[src/rtl/alu_exec_stage.sv]
// alu_exec_stage: two-entry valid/ready execute stage around a RISC-V style ALU
module alu_riscv (
  input  logic [31:0] a,
  input  logic [31:0] b,
  input  logic [4:0]  op,
  output logic [31:0] result,
  output logic        flag
);
  logic lt, ltu, base;
  assign lt = $signed(a) < $signed(b);
  assign ltu = a < b;
  assign base = op[2] ? (op[1] ? ltu : lt) : (a == b);
  assign flag = op[0] ? !base : base;
  always_comb begin
    result = '0;
    case (op)
      5'b00000: result = a + b;
      5'b01000: result = a - b;
      5'b00001: result = a << b[4:0];
      5'b00010: result = {31'd0, lt};
      5'b00011: result = {31'd0, ltu};
      5'b00100: result = a ^ b;
      5'b00101: result = a >> b[4:0];
      5'b01101: result = $signed(a) >>> b[4:0];
      5'b00110: result = a | b;
      5'b00111: result = a & b;
      default:  result = '0;
    endcase
  end
endmodule

module alu_exec_stage #(
  parameter int TAG_W = 5
) (
  input  logic             clk,
  input  logic             rst_n,
  input  logic             flush,
  input  logic             in_valid,
  output logic             in_ready,
  input  logic [31:0]      in_a,
  input  logic [31:0]      in_b,
  input  logic [4:0]       in_op,
  input  logic [TAG_W-1:0] in_tag,
  output logic             out_valid,
  input  logic             out_ready,
  output logic [31:0]      out_result,
  output logic             out_flag,
  output logic             out_illegal,
  output logic [TAG_W-1:0] out_tag,
  output logic [31:0]      retired_cnt
);
  logic             s1_valid, s2_valid, s1_adv, in_fire, branch, legal, alu_flag;
  logic [31:0]      s1_a, s1_b, alu_result;
  logic [4:0]       s1_op;
  logic [TAG_W-1:0] s1_tag;
  alu_riscv u_alu (.a(s1_a), .b(s1_b), .op(s1_op), .result(alu_result), .flag(alu_flag));
  assign s1_adv = s1_valid && (!s2_valid || out_ready);
  assign in_ready = !flush && (!s1_valid || s1_adv);
  assign in_fire = in_valid && in_ready;
  assign out_valid = s2_valid;
  assign branch = s1_op[4:3] == 2'b11;
  // 10xxx and 1101x are holes in the branch space; 01xxx only has SUB and SRA
  assign legal = s1_op[4:3] == 2'b00 || s1_op == 5'b01000 || s1_op == 5'b01101 ||
                 (branch && s1_op[2:1] != 2'b01);
  always_ff @(posedge clk or negedge rst_n) begin
    if (!rst_n) begin
      s1_valid <= 1'b0;
      s2_valid <= 1'b0;
      s1_a <= '0;
      s1_b <= '0;
      s1_op <= '0;
      s1_tag <= '0;
      out_result <= '0;
      out_flag <= 1'b0;
      out_illegal <= 1'b0;
      out_tag <= '0;
      retired_cnt <= '0;
    end else begin
      s1_valid <= !flush && (in_fire || (s1_valid && !s1_adv));
      s2_valid <= !flush && (s1_adv || (s2_valid && !out_ready));
      if (in_fire) begin
        s1_a <= in_a;
        s1_b <= in_b;
        s1_op <= in_op;
        s1_tag <= in_tag;
      end
      if (s1_adv && !flush) begin
        out_result <= (legal && !branch) ? alu_result : '0;
        out_flag <= legal && branch && alu_flag;
        out_illegal <= !legal;
        out_tag <= s1_tag;
      end
      if (out_valid && out_ready) retired_cnt <= retired_cnt + 32'd1;
    end
  end
endmodule

[config.mk]
export PLATFORM = asap7
export DESIGN_NAME = alu_exec_stage
export DESIGN_NICKNAME = d
export VERILOG_FILES = /design/src/rtl/alu_exec_stage.sv
export SDC_FILE = /design/constraint.sdc
export NUM_CORES = 1
export LEC_CHECK = 0
export ABC_AREA = 1
export BUFFER_PORTS_ARGS = -buffer_cell BUFx2_ASAP7_75t_R
export CAP_MARGIN = 20
export CORE_MARGIN = 2.5
export CORE_UTILIZATION = 45
export CORNER = BC
export DETAILED_ROUTE_END_ITERATION = 6
export PLACE_DENSITY = 0.63
export SKIP_LAST_GASP = 1
export SYNTH_ARGS = -nofsm -noshare
export SYNTH_HDL_FRONTEND = slang
export SYNTH_SLANG_ARGS = --single-unit
[constraint.sdc]
# times in ps, capacitances in fF
create_clock -name clk -period 680 [get_ports clk]
set_input_delay 136 -clock clk [delete_from_list [all_inputs] [get_ports clk]]
set_output_delay 136 -clock clk [all_outputs]
set_load 3 [all_outputs]
==> flow_metrics.env, run 1 <==
export IMPL_switchingPower_mw=1.048
export IMPL_final_common_cell="NOR2x1"
export IMPL_gp_congestion=0.6724
export IMPL_pwr_share_seq_pct=20.8
export IMPL_holdBufCountCts=0
export IMPL_cap_violations=0
export IMPL_fillCellCount=3219
export IMPL_wl_um=8240
export IMPL_pwr_share_clk_pct=21.3
export IMPL_drcViolationCount=0
export IMPL_num_vias=21910
export IMPL_finalSetupViolCount=0
export IMPL_p_int_mw=1.051
export IMPL_final_hold_violation_count=0
export IMPL_crit_chain="BUFx6f -> INVx3 -> NOR2x1 -> AOI21x1 -> INVx1 -> OAI21x1 -> OAI21x1 -> AOI21x1 -> OAI21x1 -> AOI21x1 -> OA211x2 -> FAx1 -> NOR2x1 -> AO21x1 -> AO21x1 -> OR4x1 -> NOR3x1 -> AOI21x1"
export IMPL_syn_to_final_growth_pct=8.374
export IMPL_final_core_util_pct=49.42
export IMPL_crit_fanout=70
export IMPL_htree_levels=4
export IMPL_root_buffer="BUFx8"
export IMPL_die_area_sq_um=858.4
export IMPL_grt_ovfl_total=0
export IMPL_start_util_pct=45.60
export IMPL_cts_buffers=17
export IMPL_grt_util_all_layers_pct=11.27
export IMPL_tns_ps=0
export IMPL_crit_top_cell="AOI21x1"
export IMPL_synth_area_sq_um=265.7
export IMPL_combPwrFrac_pct=57.9
export IMPL_finClkSkew_ps=8.214
export IMPL_finalMaxSlewViolations=0
export IMPL_insertion_delay_ps=65
export IMPL_layout_common_cells="NOR2x1 (340), NAND2x1 (271), INVx1 (254)"
export IMPL_wl_per_cell_um=2.984
export IMPL_coreArea_sq_um=582.6
export IMPL_worstPathRequired_ps=735
export IMPL_ys_warn_count=1
export IMPL_ys_types=48
export IMPL_switching_share_pct=49.93
export IMPL_synth_flop_cell="DFFASRHQNx1"
export IMPL_dp_cells=2729
export IMPL_ys_seq_area_share_pct=20.97
export IMPL_worst_ir_drop_vdd_mv=2.718
export IMPL_grt_pass1_vias=19320
export IMPL_synth_seq_cells=147
export IMPL_diodes=0
export IMPL_grt_pass1_wl_um=11810
export IMPL_crit_slowest_cell="INVx3"
export IMPL_p_per_area_mw_per_mm2=7291
export IMPL_port_buffers=151
export IMPL_fin_area_sq_um=288.0
export IMPL_p_leak_nw=163.7
export IMPL_drt_pass1_iterations=4
export IMPL_io_pins=152
export IMPL_period_share_pct=74.74
export IMPL_cts_clk_slew_worst_paths_ps=13
export IMPL_dr_first_iter_drc_count=417
export IMPL_cts_tree="done"
export IMPL_cts_setup_buffers=0
export IMPL_max_slew_margin_rel_pct=31.86
export IMPL_slowest_delay_ps=64
export IMPL_rsz0062_at_grt="no"
export IMPL_synth_area_per_cell_sq_um=0.1118
export IMPL_worstMarginPinSlew_ps=218.1
export IMPL_antenna_left=0
export IMPL_viasPerCell=7.935
export IMPL_synthArstFlopShare_pct=100.0
export IMPL_cts_resized=0
export IMPL_die_h_um=29.30
export IMPL_final_nets=2652
export IMPL_dpl_cell_area_sq_um=278.5
export IMPL_worstPathArrival_ps=564
export IMPL_rows=89
export IMPL_grt_busiest_layer="M2"
export IMPL_hold_path_class="reg -> reg"
export IMPL_grt_m3_usage_pct=22.59
export IMPL_grt_max_degree=85
export IMPL_fmax_mhz=1968
export IMPL_drive_gt1_share_pct=22.69
export IMPL_clock_path_buffers=2
export IMPL_gr_usage_m4_pct=4.457
export IMPL_start_kind="flip-flop"
export IMPL_syn_inst=2377
export IMPL_m2_usage_pct=24.20
export IMPL_fin_cells=2761
export IMPL_end_kind="flip-flop"
export IMPL_fin_crit_ps=508.2
export IMPL_clkSinkCount=147
export IMPL_path_class="reg -> reg"
export IMPL_die_x_um=29.30
export IMPL_outcome="finished, final reports clean"
export IMPL_dpl_hpwl_um=6592
## cell usage after synthesis (22+ instances only)
library cell	instances	area, sq um
DFFASRHQNx1	147	55.72
BUFx2	86	6.269
BUFx3	38	3.324
INVx1	255	11.15
NAND2x1	271	23.71
AND3x1	65	5.686
XOR2x2	50	8.019
AND2x2	147	12.86
NAND3x1	23	3.689
OAI21x1	184	21.46
XNOR2x2	27	4.330
NOR2x1	340	29.74
INVx2	22	1.283
AO21x1	246	21.52
AOI21x1	243	28.34
OA21x2	83	8.471
## cell families (layout without fill, tap and decap cells)
group	after synthesis	in the layout	synth area share [%]
AOI/OAI and AO/OA	800	800	32.58
other	1	147	0.01646
buffers and inverters	419	479	9.109
adders and majority gates	8	8	0.4774
and+or+nand+nor	922	922	32.00
DFF	147	147	20.97
xor gates and xnor gates	80	80	4.845
## through the flow
stage / power, mW / hold WS (ps) / worst slack [ps]
4_1_cts: 2.091 / 44.31 / 221.3
6_report: 2.099 / 44.48 / 171.8
5_1_grt: 2.161 / 45.01 / 161.3
2_1_floorplan: 1.460 / 42.27 / 351.8
3_3_place_gp: 1.634 / 43.29 / 235.3
3_5_place_dp: 1.640 / 44.11 / 229.8
## per-layer routing
metal	up-vias	routed length (um)
M5	11	396
M7	-	5
M2	11980	2820
M6	3	9
M1	7966	-
M4	269	1066
M3	1684	3940
## worst max-delay path: cells and delay by family, from the launching register on
family	cells	cell delay [ps]
buffers and inverters	3	104
and+or+nand+nor	4	84
AOI/OAI and AO/OA	10	178
adders and majority gates	1	27
DFF	1	42
## cell type report
cell class              count  area, sq um  share of cell area [%]
clock inverters            15        4.126                   1.433
repair buffers            166        12.63                   4.385
multi-input cells        1810        185.8                   64.52
inverters                 281        12.76                   4.430
tie cells                 147        6.430                   2.233
well taps                 178        5.190                   1.803
flip-flops and latches    147        55.72                   19.35
clock buffers              17        5.307                   1.843
## path summary, 6_finish.rpt
kind	startpoint	endpoint	slack, ps	cells after the start
min in group asynchronous	rst_n	s1_b[13]	79	1
min reg2reg	retired_cnt[27]	retired_cnt[27]	44	1
max reg2reg	s1_b[2]	out_result[0]	172	18
min	retired_cnt[27]	retired_cnt[27]	44	1
max in group asynchronous	rst_n	retired_cnt[17]	480	2
max	s1_b[2]	out_result[0]	172	18
## flip-flops by register name, summed over array words and instances, names as in the netlist
register / count
out_flag: 1
out_illegal: 1
out_result: 32
out_tag: 5
out_valid: 1
retired_cnt: 32
s1_a: 32
s1_b: 32
s1_op: 5
s1_tag: 5
s1_valid: 1
## power by group through the flow
stage          Sequential, mW  Clock, mW  Combinational, mW
2_1_floorplan           0.391          0               1.07
3_3_place_gp            0.440          0               1.19
3_5_place_dp            0.441          0               1.20
4_1_cts                 0.436      0.453               1.20
5_1_grt                 0.440      0.465               1.26
6_report                0.436      0.447               1.22
(Power assumes the default switching activity.)
==> run 2: changes to the inputs <==
==> constraint.sdc (replaced) <==
# times in ps, capacitances in fF
create_clock -name clk -period 518 [get_ports clk]
set_input_delay 103.6 -clock clk [delete_from_list [all_inputs] [get_ports clk]]
set_output_delay 103.6 -clock clk [all_outputs]
set_load 3 [all_outputs]
==> flow_metrics.env, run 2 (same netlist as run 1, synthesis figures left out) <==
export IMPL_cp_buffers_inverters=1
export IMPL_min_from="retired_cnt[27]"
export IMPL_dr_first_iter_drc_count=511
export IMPL_rsz0062_at_grt="no"
export IMPL_failed_checks="max-slew violations"
export IMPL_num_vias=21800
export IMPL_final_common_cell="NOR2x1"
export IMPL_hold_path_class="reg -> reg"
export IMPL_wl_per_cell_um=2.882
export IMPL_die_x_um=29.30
export IMPL_fillCellCount=3215
export IMPL_crit_fanout=84
export IMPL_clkSinkCount=147
export IMPL_dpl_hpwl_um=6463
export IMPL_p_leak_nw=164.3
export IMPL_fin_crit_ps=418.2
export IMPL_final_nets=2658
export IMPL_end_kind="flip-flop"
export IMPL_die_area_sq_um=858.4
export IMPL_tns_ps=0
export IMPL_switching_share_pct=49.34
export IMPL_grt_pass1_wl_um=11530
export IMPL_max_slew_margin_rel_pct=-10.25
export IMPL_start_kind="flip-flop"
export IMPL_worstPathArrival_ps=475
export IMPL_pwr_share_clk_pct=21.3
export IMPL_route_m4_wl_um=882
export IMPL_io_pins=152
export IMPL_rows=89
export IMPL_cap_violations=0
export IMPL_cts_tree="done"
export IMPL_reg2reg_slack_ps=100
export IMPL_outcome="complete, but fails checks"
export IMPL_grt_util_all_layers_pct=10.92
export IMPL_r2r_cells=11
export IMPL_grt_pass1_vias=18910
export IMPL_root_buffer="BUFx8"
export IMPL_drcViolationCount=0
export IMPL_routed_wl_m3_um=3947
export IMPL_drt_pass1_iterations=4
export IMPL_m2_usage_pct=24.11
export IMPL_fmax_mhz=2391
export IMPL_clock_path_buffers=2
export IMPL_grt_m3_usage_pct=22.49
export IMPL_slowest_delay_ps=67
export IMPL_finalMaxSlewViolations=33
export IMPL_drive_gt1_share_pct=22.87
export IMPL_die_h_um=29.30
export IMPL_final_hold_violation_count=0
export IMPL_finalSetupViolCount=0
export IMPL_insertion_delay_ps=66
export IMPL_finClkSkew_ps=7.094
export IMPL_antenna_left=0
export IMPL_gp_congestion=0.6489
export IMPL_worst_ir_drop_vdd_mv=3.670
export IMPL_cts_resized=0
export IMPL_power_mw=2.747
export IMPL_cts_setup_buffers=0
export IMPL_path_class="reg -> reg"
export IMPL_holdBufCountCts=0
export IMPL_cts_buffers=17
export IMPL_p_per_area_mw_per_mm2=9517
export IMPL_p_int_mw=1.391
export IMPL_timing_rr_start="s1_b[0]"
export IMPL_diodes=0
export IMPL_period_share_pct=80.73
export IMPL_crit_slowest_cell="NAND2x1"
export IMPL_gr_usage_m4_pct=3.342
export IMPL_cts_clk_slew_worst_paths_ps=12
export IMPL_combPwrFrac_pct=58.0
export IMPL_worstPathRequired_ps=575
export IMPL_grt_max_degree=85
export IMPL_crit_chain="BUFx6f -> NAND2x1 -> OAI21x1 -> AND2x2 -> OA21x2 -> OAI21x1 -> AOI21x1 -> OAI21x1 -> NAND2x1 -> AOI21x1 -> AOI21x1"
export IMPL_pwr_share_seq_pct=20.7
export IMPL_port_buffers=151
export IMPL_min_to="retired_cnt[27]"
export IMPL_holdPathStages=1
export IMPL_wl_m2_um=2836
export IMPL_grt_ovfl_total=0
export IMPL_coreArea_sq_um=582.6
export IMPL_htree_levels=4
export IMPL_start_util_pct=45.60
export IMPL_layout_common_cells="NOR2x1 (340), NAND2x1 (271), INVx1 (254)"
export IMPL_wl_um=7974
export IMPL_switchingPower_mw=1.355
export IMPL_worstMarginPinSlew_ps=352.8
export IMPL_grt_busiest_layer="M2"
export IMPL_viasPerCell=7.879
export IMPL_syn_to_final_growth_pct=8.615
export IMPL_r2r_end="out_result[18]"
export IMPL_critical_path_top_delay_family="compound AO/OA/AOI/OAI gates"
-- run 2: metal layers --
metal,vias to the layer above,part of all wire (%)
M4,213,11
M1,7976,-
M2,12150,36
M5,2,3.8
M3,1459,49
M7,-,0.013
M6,2,0
-- run 2: worst max-delay path by stage --
stage                       start             end  slack [ps]  cells past startpoint
after floorplan           s1_a[1]   out_result[0]         190                     17
after global placement    s1_b[2]   out_result[0]         124                     16
after detailed placement  s1_b[2]   out_result[0]         125                     16
after CTS                 s1_b[2]   out_result[0]         125                     16
after global routing      s1_b[2]   out_result[0]         106                     16
final                     s1_b[0]  out_result[18]         100                     11
-- run 2: metrics by stage --
stage / hold slack (ps) / utilization [%] / setup slack (ps) / area [sq um] / instances
after detailed placement: 44.61 / 47.90 / 125.4 / 279.1 / 2735
after global placement: 43.24 / 47.90 / 123.9 / 279.1 / 2735
after global routing: 45.82 / 49.53 / 106.5 / 288.6 / 2767
after floorplan: 42.27 / - / 189.8 / 272.1 / 2523
final: 44.93 / 49.53 / 99.82 / 288.6 / 2767
after CTS: 40.86 / 49.53 / 125.0 / 288.6 / 2767
-- run 2: power by group through the flow --
stage	Sequential, mW	Clock, mW	Combinational (mW)
detailed placement	0.574	0	1.57
global placement	0.572	0	1.56
finish	0.568	0.585	1.59
CTS	0.568	0.596	1.57
global route	0.574	0.609	1.64
floorplan	0.514	0	1.40
-- run 2: layout make-up --
cell class / count / area [sq um] / area share [%]
clock buffers: 18 / 5.540 / 1.920
clock inverters: 14 / 3.951 / 1.369
inverters: 281 / 12.76 / 4.421
multi-input cells: 1810 / 185.8 / 64.38
flip-flops and latches: 147 / 55.72 / 19.31
well taps: 178 / 5.190 / 1.799
tie cells: 147 / 6.430 / 2.228
repair buffers: 172 / 13.21 / 4.577
==> run 3: changes to the inputs <==
--- a/config.mk
+++ b/config.mk
@@ -12,7 +12,7 @@
 export CORE_UTILIZATION = 45
 export CORNER = BC
 export DETAILED_ROUTE_END_ITERATION = 6
-export PLACE_DENSITY = 0.63
+export PLACE_DENSITY = 0.66
 export SKIP_LAST_GASP = 1
 export SYNTH_ARGS = -nofsm -noshare
 export SYNTH_HDL_FRONTEND = slang
==> constraint.sdc (replaced) <==
# times in ps, capacitances in fF
create_clock -name clk -period 350 [get_ports clk]
set_input_delay 70 -clock clk [delete_from_list [all_inputs] [get_ports clk]]
set_output_delay 70 -clock clk [all_outputs]
set_load 3 [all_outputs]
==> flow_metrics.env, run 3 (same netlist as run 1, synthesis figures left out) <==
export IMPL_cts_clk_slew_worst_paths_ps=11
export IMPL_r2r_cells=13
export IMPL_slowest_delay_ps=47
export IMPL_clkSinkCount=147
export IMPL_crit_chain="BUFx6f -> NOR2x1 -> OA21x2 -> INVx1 -> AOI21x1 -> INVx1 -> AOI21x1 -> OAI21x1 -> NAND2x1 -> OAI21x1 -> NAND2x1 -> NOR2x1 -> AOI21x1"
export IMPL_fmax_mhz=2465
export IMPL_fin_crit_ps=405.7
export IMPL_gp_congestion=0.6426
export IMPL_finalMaxSlewViolations=2
export IMPL_wl_m2_um=2748
export IMPL_dp_slack_ps=8.867
export IMPL_finClkSkew_ps=6.048
export IMPL_hold_path_class="in -> async"
export IMPL_cts_buffers=17
export IMPL_cp_depth=13
export IMPL_wl_um=8253
export IMPL_insertion_delay_ps=65
export IMPL_routed_wl_m3_um=4122
export IMPL_grt_pass1_wl_um=11850
export IMPL_die_area_sq_um=858.4
export IMPL_num_vias=22490
export IMPL_root_buffer="BUFx8"
export IMPL_failed_checks="max-slew violations, negative setup slack"
export IMPL_final_nets=2762
export IMPL_die_h_um=29.30
export IMPL_antenna_left=0
export IMPL_viasPerCell=7.834
export IMPL_rows=89
export IMPL_grt_pass1_vias=19570
export IMPL_worstMarginPinSlew_ps=320.5
export IMPL_grt_util_all_layers_pct=11.23
export IMPL_path_class="reg -> reg"
export IMPL_holdBufCountCts=0
export IMPL_clock_path_buffers=2
export IMPL_worstPathArrival_ps=452
export IMPL_hold_ws_ps=10.93
export IMPL_start_util_pct=45.60
export IMPL_p_per_area_mw_per_mm2=14020
export IMPL_wl_per_cell_um=2.875
export IMPL_port_buffers=151
export IMPL_layout_common_cells="NOR2x1 (340), NAND2x1 (270), INVx1 (254)"
export IMPL_p_leak_nw=172.6
export IMPL_worstPathRequired_ps=397
export IMPL_worst_slack_ps=-55.66
export IMPL_crit_top_cell="AOI21x1"
export IMPL_coreArea_sq_um=582.6
export IMPL_period_share_pct=115.9
export IMPL_die_x_um=29.30
export IMPL_drt_pass1_iterations=4
export IMPL_finalSetupViolCount=33
export IMPL_max_slew_margin_rel_pct=-0.1530
export IMPL_final_hold_violation_count=0
export IMPL_cts_tree="done"
export IMPL_final_common_cell="NOR2x1"
export IMPL_cap_violations=0
export IMPL_syn_to_final_growth_pct=12.19
export IMPL_worst_ir_drop_vdd_mv=5.024
export IMPL_grt_ovfl_total=0
export IMPL_critical_path_top_delay_family="simple AND/OR/NAND/NOR gates"
export IMPL_drive_gt1_share_pct=25.88
export IMPL_grt_max_degree=74
export IMPL_crit_slowest_cell="DFFASRHQNx1"
export IMPL_regArea_sq_um=55.72
export IMPL_drcViolationCount=0
export IMPL_cp_buffers_inverters=3
export IMPL_top_layer_used="M6"
export IMPL_htree_levels=4
export IMPL_start_kind="flip-flop"
export IMPL_io_pins=152
export IMPL_dr_first_iter_drc_count=390
export IMPL_end_kind="flip-flop"
export IMPL_crit_fanout=72
export IMPL_route_m4_wl_um=1015
export IMPL_fillCellCount=3195
export IMPL_outcome="complete, but fails checks"
export IMPL_dpl_hpwl_um=6674
export IMPL_diodes=0
export IMPL_multi_input_area_sq_um=185.9
## run 3: per-stage QoR
| stage | std cells | TNS [ps] | cell area (sq um) | utilization (%) | power (mW) |
|---|---|---|---|---|---|
| after detailed placement | 2826 | 0 | 287.5 | 49.35 | 3.271 |
| after global placement | 2826 | 0 | 287.5 | 49.35 | 3.255 |
| after global routing | 2871 | -385.4 | 298.1 | 51.16 | 4.293 |
| after CTS | 2858 | 0 | 296.8 | 50.94 | 4.144 |
| after floorplan | 2523 | 0 | 272.1 | - | 2.837 |
| final | 2871 | -1229 | 298.1 | 51.16 | 4.179 |
## run 3: worst paths after layout
check	startpoint	to	slack, ps
max reg2reg	s1_b[0]	out_result[17]	-56
min reg2reg	retired_cnt[27]	retired_cnt[27]	44
min in group clk	in_b[19]	s1_b[19]	18
max in group asynchronous	rst_n	s1_b[28]	234
max	s1_b[0]	out_result[17]	-56
min	rst_n	s1_b[15]	11
## run 3: final cells by class
class	instances	share of cell area (%)
Multi-Input combinational cell	1810	62.35
Tap cell	178	1.741
Timing Repair inverter	1	0.02935
Inverter	281	4.309
Sequential cell	147	18.69
Tie cell	147	2.157
Clock inverter	14	1.242
Timing Repair Buffer	275	7.620
Clock buffer	18	1.859
## run 3: timing repair
item | CTS | global route
resized for setup | 1 | 6
setup endpoints to repair | 1 | 33
setup buffers | 0 | 12
gates cloned | 0 | 1
## run 3: per-layer routing
layer  up-vias  GRT usage [%]
M1        8183              -
M2       12410          24.20
M3        1647          23.61
M4         242          3.173
M5          10          3.382
M6           0              0
M7           -              0
## run 3: worst reg2reg max path, delay by kind of cell, from the launching register on
kind / cells / stage delay [ps]
simple gates: 4 / 198
compound gates: 6 / 86
buf+inv: 3 / 57
flops: 1 / 47
## run 3: power by group
| part | switching, mW | internal [mW] |
|---|---|---|
| Sequential | 0.124 | 0.673 |
| Combinational | 1.55 | 0.973 |
| Clock | 0.364 | 0.499 |
